[src/rtl/pic_pkg.sv]
// Shared types and helpers for the interrupt-acknowledge sequencer and OCW2 decode.
package pic_pkg;

    typedef enum logic [1:0] {
        IDLE,
        ACK1,
        WAIT2,
        ACK2
    } seq_state_e;

    // {R, SL, EOI} field of OCW2
    typedef enum logic [2:0] {
        OCW2_AEOI_ROT_CLR = 3'b000,
        OCW2_NS_EOI       = 3'b001,
        OCW2_NOP          = 3'b010,
        OCW2_SP_EOI       = 3'b011,
        OCW2_AEOI_ROT_SET = 3'b100,
        OCW2_ROT_NS_EOI   = 3'b101,
        OCW2_SET_PRIO     = 3'b110,
        OCW2_ROT_SP_EOI   = 3'b111
    } ocw2_cmd_e;

    function automatic logic [2:0] onehot_to_index(input logic [7:0] onehot);
        logic [2:0] idx;
        idx = '0;
        for (int unsigned i = 0; i < 8; i++) begin
            if (onehot[i]) begin
                idx = 3'(i);
            end
        end
        return idx;
    endfunction

    function automatic logic [7:0] index_to_onehot(input logic [2:0] idx);
        return 8'b0000_0001 << idx;
    endfunction

endpackage

[src/rtl/ocw2_eoi_decoder.sv]
// Combinational decode of an OCW2 byte into EOI clear mask, rotation update and AEOI-rotate mode.
module ocw2_eoi_decoder
    import pic_pkg::*;
(
    input  logic [7:0] ocw2_data,
    input  logic [7:0] highest_in_service,
    output logic [7:0] eoi_mask,
    output logic       rotate_valid,
    output logic [2:0] rotate_value,
    output logic       aeoi_mode_set,
    output logic       aeoi_mode_clr
);

    ocw2_cmd_e  cmd;
    logic [2:0] level;

    always_comb begin
        cmd           = ocw2_cmd_e'(ocw2_data[7:5]);
        level         = ocw2_data[2:0];
        eoi_mask      = '0;
        rotate_valid  = 1'b0;
        rotate_value  = '0;
        aeoi_mode_set = 1'b0;
        aeoi_mode_clr = 1'b0;
        case (cmd)
            OCW2_NS_EOI: begin
                eoi_mask = highest_in_service;
            end
            OCW2_SP_EOI: begin
                eoi_mask = index_to_onehot(level);
            end
            OCW2_ROT_NS_EOI: begin
                // nothing in service means nothing to clear and no new lowest level
                if (highest_in_service != '0) begin
                    eoi_mask     = highest_in_service;
                    rotate_valid = 1'b1;
                    rotate_value = onehot_to_index(highest_in_service);
                end
            end
            OCW2_ROT_SP_EOI: begin
                eoi_mask     = index_to_onehot(level);
                rotate_valid = 1'b1;
                rotate_value = level;
            end
            OCW2_SET_PRIO: begin
                rotate_valid = 1'b1;
                rotate_value = level;
            end
            OCW2_AEOI_ROT_SET: aeoi_mode_set = 1'b1;
            OCW2_AEOI_ROT_CLR: aeoi_mode_clr = 1'b1;
            default: ;
        endcase
    end

endmodule

[src/rtl/inta_sequencer.sv]
// 8086-mode INTA handshake sequencer: drives INT, ISR set/EOI strobes, priority rotation and the vector byte.
module inta_sequencer
    import pic_pkg::*;
#(
    parameter int unsigned SPURIOUS_LEVEL = 7,
    parameter bit          AEOI_ROTATE_EN = 1'b1
) (
    input  logic       clk,
    input  logic       reset,
    input  logic       inta_n,
    input  logic [7:0] interrupt_request,
    input  logic [7:0] highest_in_service,
    input  logic [4:0] vector_base,
    input  logic       auto_eoi,
    input  logic       ocw2_write,
    input  logic [7:0] ocw2_data,
    output logic       int_out,
    output logic       in_service_set,
    output logic [7:0] in_service_level,
    output logic [7:0] end_of_interrupt,
    output logic [2:0] priority_rotate,
    output logic [7:0] data_out,
    output logic       data_out_en
);

    seq_state_e state_q, state_d;
    logic       inta_n_q;
    logic [7:0] latched_level_q, latched_level_d;
    logic       spurious_q, spurious_d;
    logic       rotate_in_aeoi_q, rotate_in_aeoi_d;
    logic       int_out_q, int_out_d;
    logic       set_q, set_d;
    logic [7:0] level_q, level_d;
    logic [7:0] eoi_q, eoi_d;
    logic [2:0] rotate_q, rotate_d;
    logic [7:0] data_out_q, data_out_d;
    logic       data_en_q, data_en_d;

    logic       fall, rise;
    logic [7:0] aeoi_mask;
    logic       aeoi_rotate;

    logic [7:0] dec_eoi_mask;
    logic       dec_rotate_valid;
    logic [2:0] dec_rotate_value;
    logic       dec_aeoi_set, dec_aeoi_clr;

    ocw2_eoi_decoder u_ocw2_dec (
        .ocw2_data          (ocw2_data),
        .highest_in_service (highest_in_service),
        .eoi_mask           (dec_eoi_mask),
        .rotate_valid       (dec_rotate_valid),
        .rotate_value       (dec_rotate_value),
        .aeoi_mode_set      (dec_aeoi_set),
        .aeoi_mode_clr      (dec_aeoi_clr)
    );

    assign fall = inta_n_q & ~inta_n;
    assign rise = ~inta_n_q & inta_n;

    always_comb begin
        state_d         = state_q;
        latched_level_d = latched_level_q;
        spurious_d      = spurious_q;
        set_d           = 1'b0;
        level_d         = '0;
        data_out_d      = data_out_q;
        aeoi_mask       = '0;
        aeoi_rotate     = 1'b0;

        case (state_q)
            IDLE: begin
                if (fall) begin
                    state_d = ACK1;
                    if (interrupt_request != '0) begin
                        latched_level_d = interrupt_request;
                        spurious_d      = 1'b0;
                        set_d           = 1'b1;
                        level_d         = interrupt_request;
                    end else begin
                        latched_level_d = index_to_onehot(3'(SPURIOUS_LEVEL));
                        spurious_d      = 1'b1;
                    end
                end
            end
            ACK1: begin
                if (rise) state_d = WAIT2;
            end
            WAIT2: begin
                if (fall) begin
                    state_d    = ACK2;
                    data_out_d = {vector_base, onehot_to_index(latched_level_q)};
                end
            end
            ACK2: begin
                if (rise) begin
                    state_d    = IDLE;
                    data_out_d = '0;
                    if (auto_eoi && !spurious_q) begin
                        aeoi_mask   = latched_level_q;
                        aeoi_rotate = rotate_in_aeoi_q && AEOI_ROTATE_EN;
                    end
                end
            end
            default: state_d = IDLE;
        endcase

        data_en_d = (state_d == ACK2);
        int_out_d = (state_d == IDLE) && (interrupt_request != '0);

        // AEOI and OCW2 EOI merge; an OCW2 rotation overrides the AEOI one
        eoi_d = aeoi_mask | (ocw2_write ? dec_eoi_mask : 8'h00);

        rotate_d = rotate_q;
        if (ocw2_write && dec_rotate_valid) begin
            rotate_d = dec_rotate_value;
        end else if (aeoi_rotate) begin
            rotate_d = onehot_to_index(latched_level_q);
        end

        rotate_in_aeoi_d = rotate_in_aeoi_q;
        if (ocw2_write && dec_aeoi_set) begin
            rotate_in_aeoi_d = 1'b1;
        end else if (ocw2_write && dec_aeoi_clr) begin
            rotate_in_aeoi_d = 1'b0;
        end
    end

    always_ff @(posedge clk) begin
        if (reset) begin
            state_q          <= IDLE;
            inta_n_q         <= 1'b1;
            latched_level_q  <= '0;
            spurious_q       <= 1'b0;
            rotate_in_aeoi_q <= 1'b0;
            int_out_q        <= 1'b0;
            set_q            <= 1'b0;
            level_q          <= '0;
            eoi_q            <= '0;
            rotate_q         <= 3'b111;
            data_out_q       <= '0;
            data_en_q        <= 1'b0;
        end else begin
            state_q          <= state_d;
            inta_n_q         <= inta_n;
            latched_level_q  <= latched_level_d;
            spurious_q       <= spurious_d;
            rotate_in_aeoi_q <= rotate_in_aeoi_d;
            int_out_q        <= int_out_d;
            set_q            <= set_d;
            level_q          <= level_d;
            eoi_q            <= eoi_d;
            rotate_q         <= rotate_d;
            data_out_q       <= data_out_d;
            data_en_q        <= data_en_d;
        end
    end

    assign int_out          = int_out_q;
    assign in_service_set   = set_q;
    assign in_service_level = level_q;
    assign end_of_interrupt = eoi_q;
    assign priority_rotate  = rotate_q;
    assign data_out         = data_out_q;
    assign data_out_en      = data_en_q;

endmodule
[config.mk]
export PLATFORM = ihp-sg13g2
export DESIGN_NAME = inta_sequencer
export DESIGN_NICKNAME = d
export VERILOG_FILES = /design/src/rtl/pic_pkg.sv /design/src/rtl/ocw2_eoi_decoder.sv /design/src/rtl/inta_sequencer.sv
export SDC_FILE = /design/constraint.sdc
export NUM_CORES = 1
export LEC_CHECK = 0
export BUFFER_PORTS_ARGS = -buffer_cell sg13g2_buf_2
export CORE_AREA = 18 18 112 115
export DETAILED_ROUTE_END_ITERATION = 6
export DIE_AREA = 0 0 130 133
export PLACE_DENSITY = 0.79
export REMOVE_ABC_BUFFERS = 1
export SLEW_MARGIN = 25
export SYNTH_ARGS = -nofsm -noshare
export SYNTH_HDL_FRONTEND = slang
export SYNTH_SLANG_ARGS = --single-unit
[constraint.sdc]
create_clock -name clk -period 2.3 [get_ports clk]
set_input_delay 0.115 -clock clk [delete_from_list [all_inputs] [get_ports clk]]
set_output_delay 0.115 -clock clk [all_outputs]
set_load 0.005 [all_outputs]
==> results of run 1 <==
[report_power, final]
part           switching, mW  internal, mW
Combinational         0.0724        0.0557
Clock                  0.157         0.150
Sequential           0.00949          1.04
[metrics by stage]
stage,util [%],setup slack (ns),total power [mW]
global route,55.2,0.926,1.54
floorplan,-,1.15,1.12
global placement,53.4,1.09,1.18
detailed placement,53.4,1.07,1.18
finish,55.2,1.05,1.48
CTS,55.2,1.04,1.49
[layer usage]
| metal | wire [um] | vias up |
|---|---|---|
| Metal5 | 0 | - |
| Metal4 | 69 | 0 |
| Metal2 | 4310 | 763 |
| Metal3 | 2870 | 19 |
| Metal1 | - | 1021 |
[final cells by class]
class / instances / area (sq um) / area share [%]
flip-flops and latches: 43 / 2110 / 43.1
multi-input cells: 173 / 1630 / 33.3
repair buffers: 71 / 626 / 12.8
tie cells: 43 / 312 / 6.39
clock buffers: 9 / 131 / 2.67
inverters: 10 / 54.4 / 1.11
clock inverters: 5 / 27.2 / 0.557
[worst reg2reg max path: stages (launching register included)]
cell and delay [ns]:
dfrbpq_1 0.21, nand3b_1 0.24, nor4_2 0.32, mux2_1 0.23
a21oi_1 0.08, o21ai_1 0.05
[cell usage after synthesis]
master,count,share of area (%)
xnor2_1,1,0.38
nand2_2,1,0.28
mux2_1,8,3.8
nor2b_1,12,2.8
or2_1,4,0.94
dfrbpq_1,43,54
a21oi_1,19,4.5
and2_1,16,3.8
nor2_1,21,3.9
nand3_1,4,0.94
a221oi_1,1,0.38
o21ai_1,18,4.2
nand3b_1,1,0.33
nor4_1,5,1.4
nor4_2,1,0.56
nand4_1,1,0.28
nor3_2,1,0.42
inv_1,10,1.4
nor3_1,8,1.9
a22oi_1,10,2.8
buf_8,1,0.61
buf_1,7,1.3
nand2_1,23,4.3
tiehi,1,0.19
nand2b_1,18,4.2
[logic make-up after synthesis]
kind of cell	count (synthesis)	share of synthesized area, %
compound gates	48	11.9
xor+xnor	1	0.375
buf+inv	18	3.33
flops	43	54.4
mux	8	3.75
other cells	1	0.188
simple gates	116	26.1
[registers in the layout (all words and copies together) (netlist names), 2 cells and up]
register / flops
state_q: 2
priority_rotate: 3
latched_level_q: 8
data_out: 8
end_of_interrupt: 8
in_service_level: 8
[path summary, 6_finish.rpt]
| kind | start | end | slack (ns) | depth (start not counted) |
|---|---|---|---|---|
| hold / removal | interrupt_request[3] | in_service_level[3]$_SDFF_PP0_ | 0.05 | 2 |
| hold reg to reg | data_out[0]$_SDFFE_PP0P_ | data_out[0]$_SDFFE_PP0P_ | 0.31 | 2 |
| setup reg to reg | inta_n_q$_SDFF_PP1_ | priority_rotate[1]$_SDFFE_PP1P_ | 1.05 | 5 |
| setup / recovery | inta_n_q$_SDFF_PP1_ | priority_rotate[1]$_SDFFE_PP1P_ | 1.05 | 5 |
==> metrics.txt, run 1 <==
GR Util All Layers=5.84%; Crit-path slowest cell=nor4_2; crit path max fanout=6; DR iter-0 viols=approximately 140; vias in the first global route=around 1800; max-fanout violation count=0; GR Util Metal4=0%; skew final=0.00480 ns; P&R area growth vs syn=26.2%; pwr dens=303 mW/mm^2; Peak Freq=approximately 800 MHz; hold_ws=around 0.053 ns; total gr overflow=0; CP Capture Type=register; fraction of layout cells with a size suffix above 1=20.6%; Final setup viols=0; Std-Cell Rows=25; n_taps=0; area of the core=a little under 0.009 sq mm; crit path DAT=between 1 and 1.5 ns; Pleak=about 260 nW; dpl hpwl=6080 um; RSZ-0062 raised after global routing=false; via count=1803; Crit path largest cell delay=between 0.3 and 0.4 ns; #FFs+latches synth=43; CTS sink count=43; Clock Latency Late Sink=approximately 0.22 ns; HP Class=in -> reg; Antenna diodes=0; Ys Warns=1; Fillers=537; CTS tree=done; most frequent cells in the layout=61 x buf_2, 43 x dfrbpq_1, 43 x tiehi; Metal3 Track Usage GR=under 10%; H-tree Lvls=3; Clock Tree Root=buf_4; grt peak-use layer=Metal2; Post-Layout Cell Count=354; Worst Tran Pin Value=0.449 ns; # placed instances=340; Slew Limit Fails=0; Seq/Total Area, Yosys=54.4%; largest net degree at the start of global routing=9; Syn Area/Cell=16.5 sq um; crit share post-route=54.3%; CP cell instances=nand3b_1 -> nor4_2 -> mux2_1 -> a21oi_1 -> o21ai_1; CTS Buf Count=9; Cell Area, Placed=0.00473 sq mm; grt Metal2 use=16.1%; number of buffers added for setup after CTS=0; Post-Route WL=between 7000 and 8000 um; GPL Wtd Cong=0.568; Crit path required time=2.40 ns; Sum Neg Setup Slack=0 ns; DIE AREA=0.0173 sq mm; Top Ports=64; post-cts sizing count=0; Mapped Area=slightly below 0.004 sq mm; cell family with most CP delay=simple AND/OR/NAND/NOR gates; most common cell after layout, fill and taps aside=buf_2; Worst IR Drop VDD=1860 uV; Antenna Violating Nets Remaining=0; Crit Path Category=reg -> reg; Startpoint Class=register; synthesized instance count=roughly 240; DRC=0; initial antenna violation count=0; Wirelength per Cell=approximately 20 um; Final min period=1.25 ns; drt first pass iters=4; clock tree buffer depth=2; status=complete, no violations; Buffers on Ports=61; Starting Density=43.8%; Hold-fix buffers, CTS=0; number of max-cap violations=0; first-pass GRT wire length=11100 um; Slew headroom=82.1%; clock transition at the registers of the reported paths=0.04 ns; CP bufs+invs=0; Post-Layout Inst Area=between 0.004 and 0.005 sq mm; vias per cell=about 5.1; synth unique cells=25; Chip Width=130 um; Hold Vio Cnt, Final=0; Die Height=133 um; NumNets Final=385
Power figures use the tool's default switching activity.
==> inputs of run 2 (changes only) <==
- clock period: 2.3 -> 1.2 ns (I/O delays scaled with it)
==> metrics.txt, run 2 (synthesized netlist as in run 1, its figures left out) <==
status=complete, no violations; Crit path required time=1.29 ns (-1.11 ns); Antenna diodes=0 (unchanged); Die Height=133 um (unchanged); most frequent cells in the layout=62 x buf_2, 43 x tiehi, 42 x dfrbpq_1; Worst Tran Pin Value=0.337 ns (-0.112 ns); Hold Vio Cnt, Final=0 (unchanged); vias per cell=5.27 (+3.5%); Metal4 routed WL=373 um (+440%); Chip Width=130 um (unchanged); DIE AREA=0.0173 sq mm (unchanged); CTS sink count=43 (unchanged); vias in the first global route=1951 (+6.7%); Antenna Violating Nets Remaining=0 (unchanged); CTS tree=done; CP most frequent cell=buf_1; H-tree Lvls=3 (unchanged); Post-Layout Inst Area=0.00507 sq mm (+3.7%); CP cell instances=nand3b_1 -> buf_1 -> o21ai_1 -> nand2_2 -> buf_1 -> mux2_1 -> nor2b_1; Slew Limit Fails=0 (unchanged); Peak Freq=878 MHz (+9.6%); Post-Layout Cell Count=370 (+4.5%); r2r startpoint=inta_n_q$_SDFF_PP1_; clock tree buffer depth=2 (unchanged); drt first pass iters=4 (unchanged); Starting Density=43.8% (unchanged); Crit Path Category=reg -> reg; R2R Setup Slk=0.06 ns (-0.99 ns); Crit path largest cell delay=0.21 ns (-0.11 ns); Worst IR Drop VDD=8580 uV (+360%); Fillers=495 (-7.8%); Clock Latency Late Sink=0.22 ns (about the same); max-fanout violation count=0 (unchanged); most common cell after layout, fill and taps aside=buf_2; first-pass GRT wire length=11700 um (+5.8%); via count=1951 (+8.2%); total gr overflow=0 (unchanged); CP bufs+invs=2 (+2); fin util=57.3% (+2.1 points); HP Start=interrupt_request[0]; Top Ports=64 (unchanged); largest net degree at the start of global routing=9 (unchanged); Cell Area, Placed=0.00476 sq mm (+0.65%); GR Util All Layers=6.15% (+0.32 points); CP Capture Type=register; worst r2r path cells=7 (+2); P&R area growth vs syn=30.9%; Worst Hold Depth=2 (unchanged); fraction of layout cells with a size suffix above 1=20.5% (-0.081 points); crit share post-route=95.0% (+41 points); Metal2 wire length=4280 um (-0.60%); Std-Cell Rows=25 (unchanged); Post-Route WL=7700 um (+6.3%); setup ws final=0.0604 ns (-0.991 ns); initial antenna violation count=0 (unchanged); Slew headroom=86.6% (+4.5 points); skew final=0.00477 ns (-0.0000299 ns); Pleak=260 nW (-0.36%); Crit-path slowest cell=dfrbpq_1; Final min period=1.14 ns (-0.109 ns); NumNets Final=401 (+4.2%); Clock Tree Root=buf_4; n_taps=0 (unchanged); DR iter-0 viols=124 (-13%); DP Worst Slack=0.0669 ns (-1.00 ns); Critical R2R Capture=data_out[1]$_SDFFE_PP0P_; dpl hpwl=6160 um (+1.4%); pwr dens=565 mW/mm^2 (+86%); # placed instances=344 (+1.2%); number of max-cap violations=0 (unchanged); crit path DAT=1.23 ns (-0.12 ns); Metal3 wire length=3040 um (+6.2%); Wirelength per Cell=20.8 um (+1.7%); Buffers on Ports=61 (unchanged); HP Class=in -> reg; DRC=0 (unchanged); highest routed layer=Metal4; clock transition at the registers of the reported paths=0.04 ns (about the same); crit path max fanout=5 (-1); CTS Buf Count=9 (unchanged); GPL Wtd Cong=0.568 (about the same); area of the core=0.00885 sq mm (unchanged); hold endpoint=in_service_level[0]$_SDFF_PP0_; Final setup viols=0 (unchanged); cell family with most CP delay=simple AND/OR/NAND/NOR gates; Startpoint Class=register
[run 2: changes by cell type in the layout (fill, tap and decap cells not counted), sizes merged]
cell,previous run,this run
buf,80,90
dlygate4sd3,0,6
[run 2: report_power, final]
part           total (mW)  internal (mW)  switching, mW
logic               0.263          0.120          0.143
clock network       0.593          0.288          0.305
registers            2.01           1.98         0.0205
[run 2: through the flow]
stage,TNS [ns],hold WS (ns),total power [mW]
final,0,0.0163,2.86
after global routing,-0.00141,0.00436,2.98
after CTS,0,0.000720,2.87
after detailed placement,0,0.230,2.27
after global placement,0,0.228,2.27
after floorplan,0,0.113,2.15
[run 2: worst reg2reg max path, stage by stage (launching register included)]
cell	delay [ns]
dfrbpq_1	0.21
nand3b_1	0.18
buf_1	0.11
o21ai_1	0.07
nand2_2	0.10
buf_1	0.09
mux2_1	0.13
nor2b_1	0.11
[run 2: how the worst max path moves through the flow]
| stage | from | end | slack [ns] | depth (start not counted) |
|---|---|---|---|---|
| after floorplan | state_q[0]$_SDFF_PP0_ | priority_rotate[1]$_SDFFE_PP1P_ | 0.05 | 5 |
| after global placement | state_q[0]$_SDFF_PP0_ | priority_rotate[1]$_SDFFE_PP1P_ | 0.1 | 5 |
| after detailed placement | state_q[0]$_SDFF_PP0_ | priority_rotate[1]$_SDFFE_PP1P_ | 0.07 | 5 |
| after CTS | state_q[0]$_SDFF_PP0_ | data_out[1]$_SDFFE_PP0P_ | 0.05 | 5 |
| after global routing | inta_n_q$_SDFF_PP1_ | data_out[1]$_SDFFE_PP0P_ | -0.001 | 7 |
| final | inta_n_q$_SDFF_PP1_ | data_out[1]$_SDFFE_PP0P_ | 0.06 | 7 |
[run 2: what timing repair did]
| action | in CTS | in global routing |
|---|---|---|
| gates resized for setup | 0 | 1 |
| endpoints found under the setup margin | 0 | 18 |
| hold endpoints to repair | 5 | 1 |
| hold buffers | 5 | 1 |
| setup buffers | 0 | 6 |
[run 2: routing by layer]
layer	vias up	global-route usage [%]
Metal3	52	8.75
Metal4	0	0.167
Metal1	1053	-
Metal5	-	0
Metal2	846	16.9
[run 2: layout make-up]
class	count	area (sq um)	share of cell area, %
clock buffers	9	131	2.58
clock inverters	5	27.2	0.537
inverters	10	54.4	1.07
multi-input cells	173	1630	32.1
flip-flops and latches	43	2110	41.6
tie cells	43	312	6.16
repair buffers	87	806	15.9
==> inputs of run 3 (changes only) <==
- PLACE_DENSITY: 0.79 -> 0.75
==> metrics.txt, run 3 (synthesized netlist as in run 1, its figures left out) <==
status=complete, no violations; Slew Limit Fails=0 (unchanged); most frequent cells in the layout=63 x buf_2, 43 x dfrbpq_1, 43 x tiehi; Sum Neg Setup Slack=0 ns (unchanged); Crit path required time=1.29 ns (about the same); Cell Area, Placed=0.00477 sq mm (+0.31%); Post-Route WL=7830 um (+1.8%); Crit-path slowest cell=nor3_2; Buffers on Ports=61 (unchanged); Pleak=256 nW (-1.7%); initial antenna violation count=0 (unchanged); footprint of the multi-input gates=0.00163 sq mm (unchanged); hold_ws=0.0368 ns (+0.0206 ns); CP bufs+invs=1 (-1); Starting Density=43.8% (unchanged); GR Util All Layers=6.40% (+0.25 points); H-tree Lvls=3 (unchanged); vias in the first global route=1986 (+1.8%); pwr dens=564 mW/mm^2 (-0.13%); Hold Vio Cnt, Final=0 (unchanged); CP cell instances=nand3b_1 -> buf_1 -> nor3_2 -> a22oi_1 -> nor2_1; GPL Wtd Cong=0.512 (-9.9%); Die Height=133 um (unchanged); Crit path largest cell delay=0.23 ns (+0.02 ns); CTS sink count=43 (unchanged); Worst IR Drop VDD=7230 uV (-16%); Startpoint Class=register; fraction of layout cells with a size suffix above 1=20.6% (+0.056 points); DIE AREA=0.0173 sq mm (unchanged); Top Ports=64 (unchanged); drt first pass iters=4 (unchanged); Sw Share=16.5% (+0.082 points); clock transition at the registers of the reported paths=0.04 ns (about the same); crit path DAT=1.17 ns (-0.06 ns); skew final=0.00664 ns (+0.00187 ns); vias per cell=5.22 (-0.96%); Std-Cell Rows=25 (unchanged); first-pass GRT wire length=12300 um (+5.2%); most common cell after layout, fill and taps aside=buf_2; n_taps=0 (unchanged); crit path max fanout=8 (+3); clock tree buffer depth=2 (unchanged); Slew headroom=87.9% (+1.4 points); DR iter-0 viols=93 (-25%); number of max-cap violations=0 (unchanged); Chip Width=130 um (unchanged); Fillers=511 (+3.2%); CTS Buf Count=9 (unchanged); Clock Tree Root=buf_4; Antenna Violating Nets Remaining=0 (unchanged); P&R area growth vs syn=31.4%; NumNets Final=400 (-0.25%); area of the core=0.00885 sq mm (unchanged); Clock Latency Late Sink=0.23 ns (about the same); CTS tree=done; Logic pwr share=9.5% (+0.3 points); Switch Pwr=0.472 mW (+0.76%); Post-Layout Inst Area=0.00509 sq mm (+0.39%); DRC=0 (unchanged); Reg power frac=69.8% (-0.3 points); Int Power=2.40 mW (+0.16%); CP Capture Type=register; Final setup viols=0 (unchanged); DP Worst Slack=0.0728 ns (+0.00594 ns); clock network fraction of total power=20.8% (about the same); Wirelength per Cell=21.2 um (+2.0%); Crit Path Category=reg -> reg; via count=1927 (-1.2%); HP Class=in -> reg; setup ws final=0.112 ns (+0.0518 ns); total gr overflow=0 (unchanged); crit share post-route=90.7% (-4.3 points); Final min period=1.09 ns (-0.0518 ns); Antenna diodes=0 (unchanged); max-fanout violation count=0 (unchanged); dpl hpwl=6220 um (+1.0%); largest net degree at the start of global routing=9 (unchanged); Peak Freq=919 MHz (+4.8%); RSZ-0062 raised after global routing=false; Reg area=0.00211 sq mm (about the same); cell family with most CP delay=simple AND/OR/NAND/NOR gates; Worst Tran Pin Value=0.303 ns (-0.0340 ns)
-- run 3: cell types whose count changed in the layout (fill, tap and decap cells not counted) --
cell,change
buf_8,+1
buf_1,-4
dlygate4sd3_1,+2
buf_2,+1
dfrbpq_1,+1
dfrbpq_2,-1
buf_4,-1
-- run 3: final timing paths --
kind	cells after the start	endpoint	slack, ns	start
min	3	in_service_level[7]$_SDFF_PP0_	0.04	interrupt_request[7]
max reg2reg	5	end_of_interrupt[6]$_SDFF_PP0_	0.11	inta_n_q$_SDFF_PP1_
max	5	end_of_interrupt[6]$_SDFF_PP0_	0.11	inta_n_q$_SDFF_PP1_
min reg2reg	2	data_out[0]$_SDFFE_PP0P_	0.32	data_out[0]$_SDFFE_PP0P_
-- run 3: through the flow --
step	utilization (%)	instances	power (mW)
2_1_floorplan	-	269	2.15
3_3_place_gp	53.9	346	2.27
3_5_place_dp	53.9	346	2.28
4_1_cts	57.2	368	2.89
5_1_grt	57.5	369	2.98
6_report	57.5	369	2.87
-- run 3: power groups by stage --
stage,Sequential (mW),Clock [mW],Combinational [mW]
3_5_place_dp,2.03,0,0.250
5_1_grt,2.00,0.675,0.302
2_1_floorplan,2.02,0,0.126
6_report,2.00,0.596,0.272
3_3_place_gp,2.02,0,0.245
4_1_cts,2.00,0.618,0.268
-- run 3: cell type report --
cell class,instances,area share [%]
clock inverters,5,0.535
flip-flops and latches,43,41.4
multi-input cells,173,32.0
clock buffers,9,2.57
repair buffers,86,16.3
tie cells,43,6.14
inverters,10,1.07
-- run 3: metal layers --
| metal | routed length (um) | global-route usage [%] | up-vias |
|---|---|---|---|
| Metal1 | - | - | 1052 |
| Metal3 | 3180 | 8.85 | 49 |
| Metal4 | 330 | 0.223 | 0 |
| Metal5 | 0 | 0 | - |
| Metal2 | 4320 | 17.9 | 826 |
-- run 3: tightest hold or removal path: stages --
cell	delay, ns
buf_2	0.06
inv_1	0.05
nor3_1	0.05
-- run 3: repair_timing --
item	CTS	global route
gates resized for setup	0	1
endpoints found under the setup margin	0	9
setup buffers	0	1
hold buffers	8	0
endpoints found under the hold margin	8	0
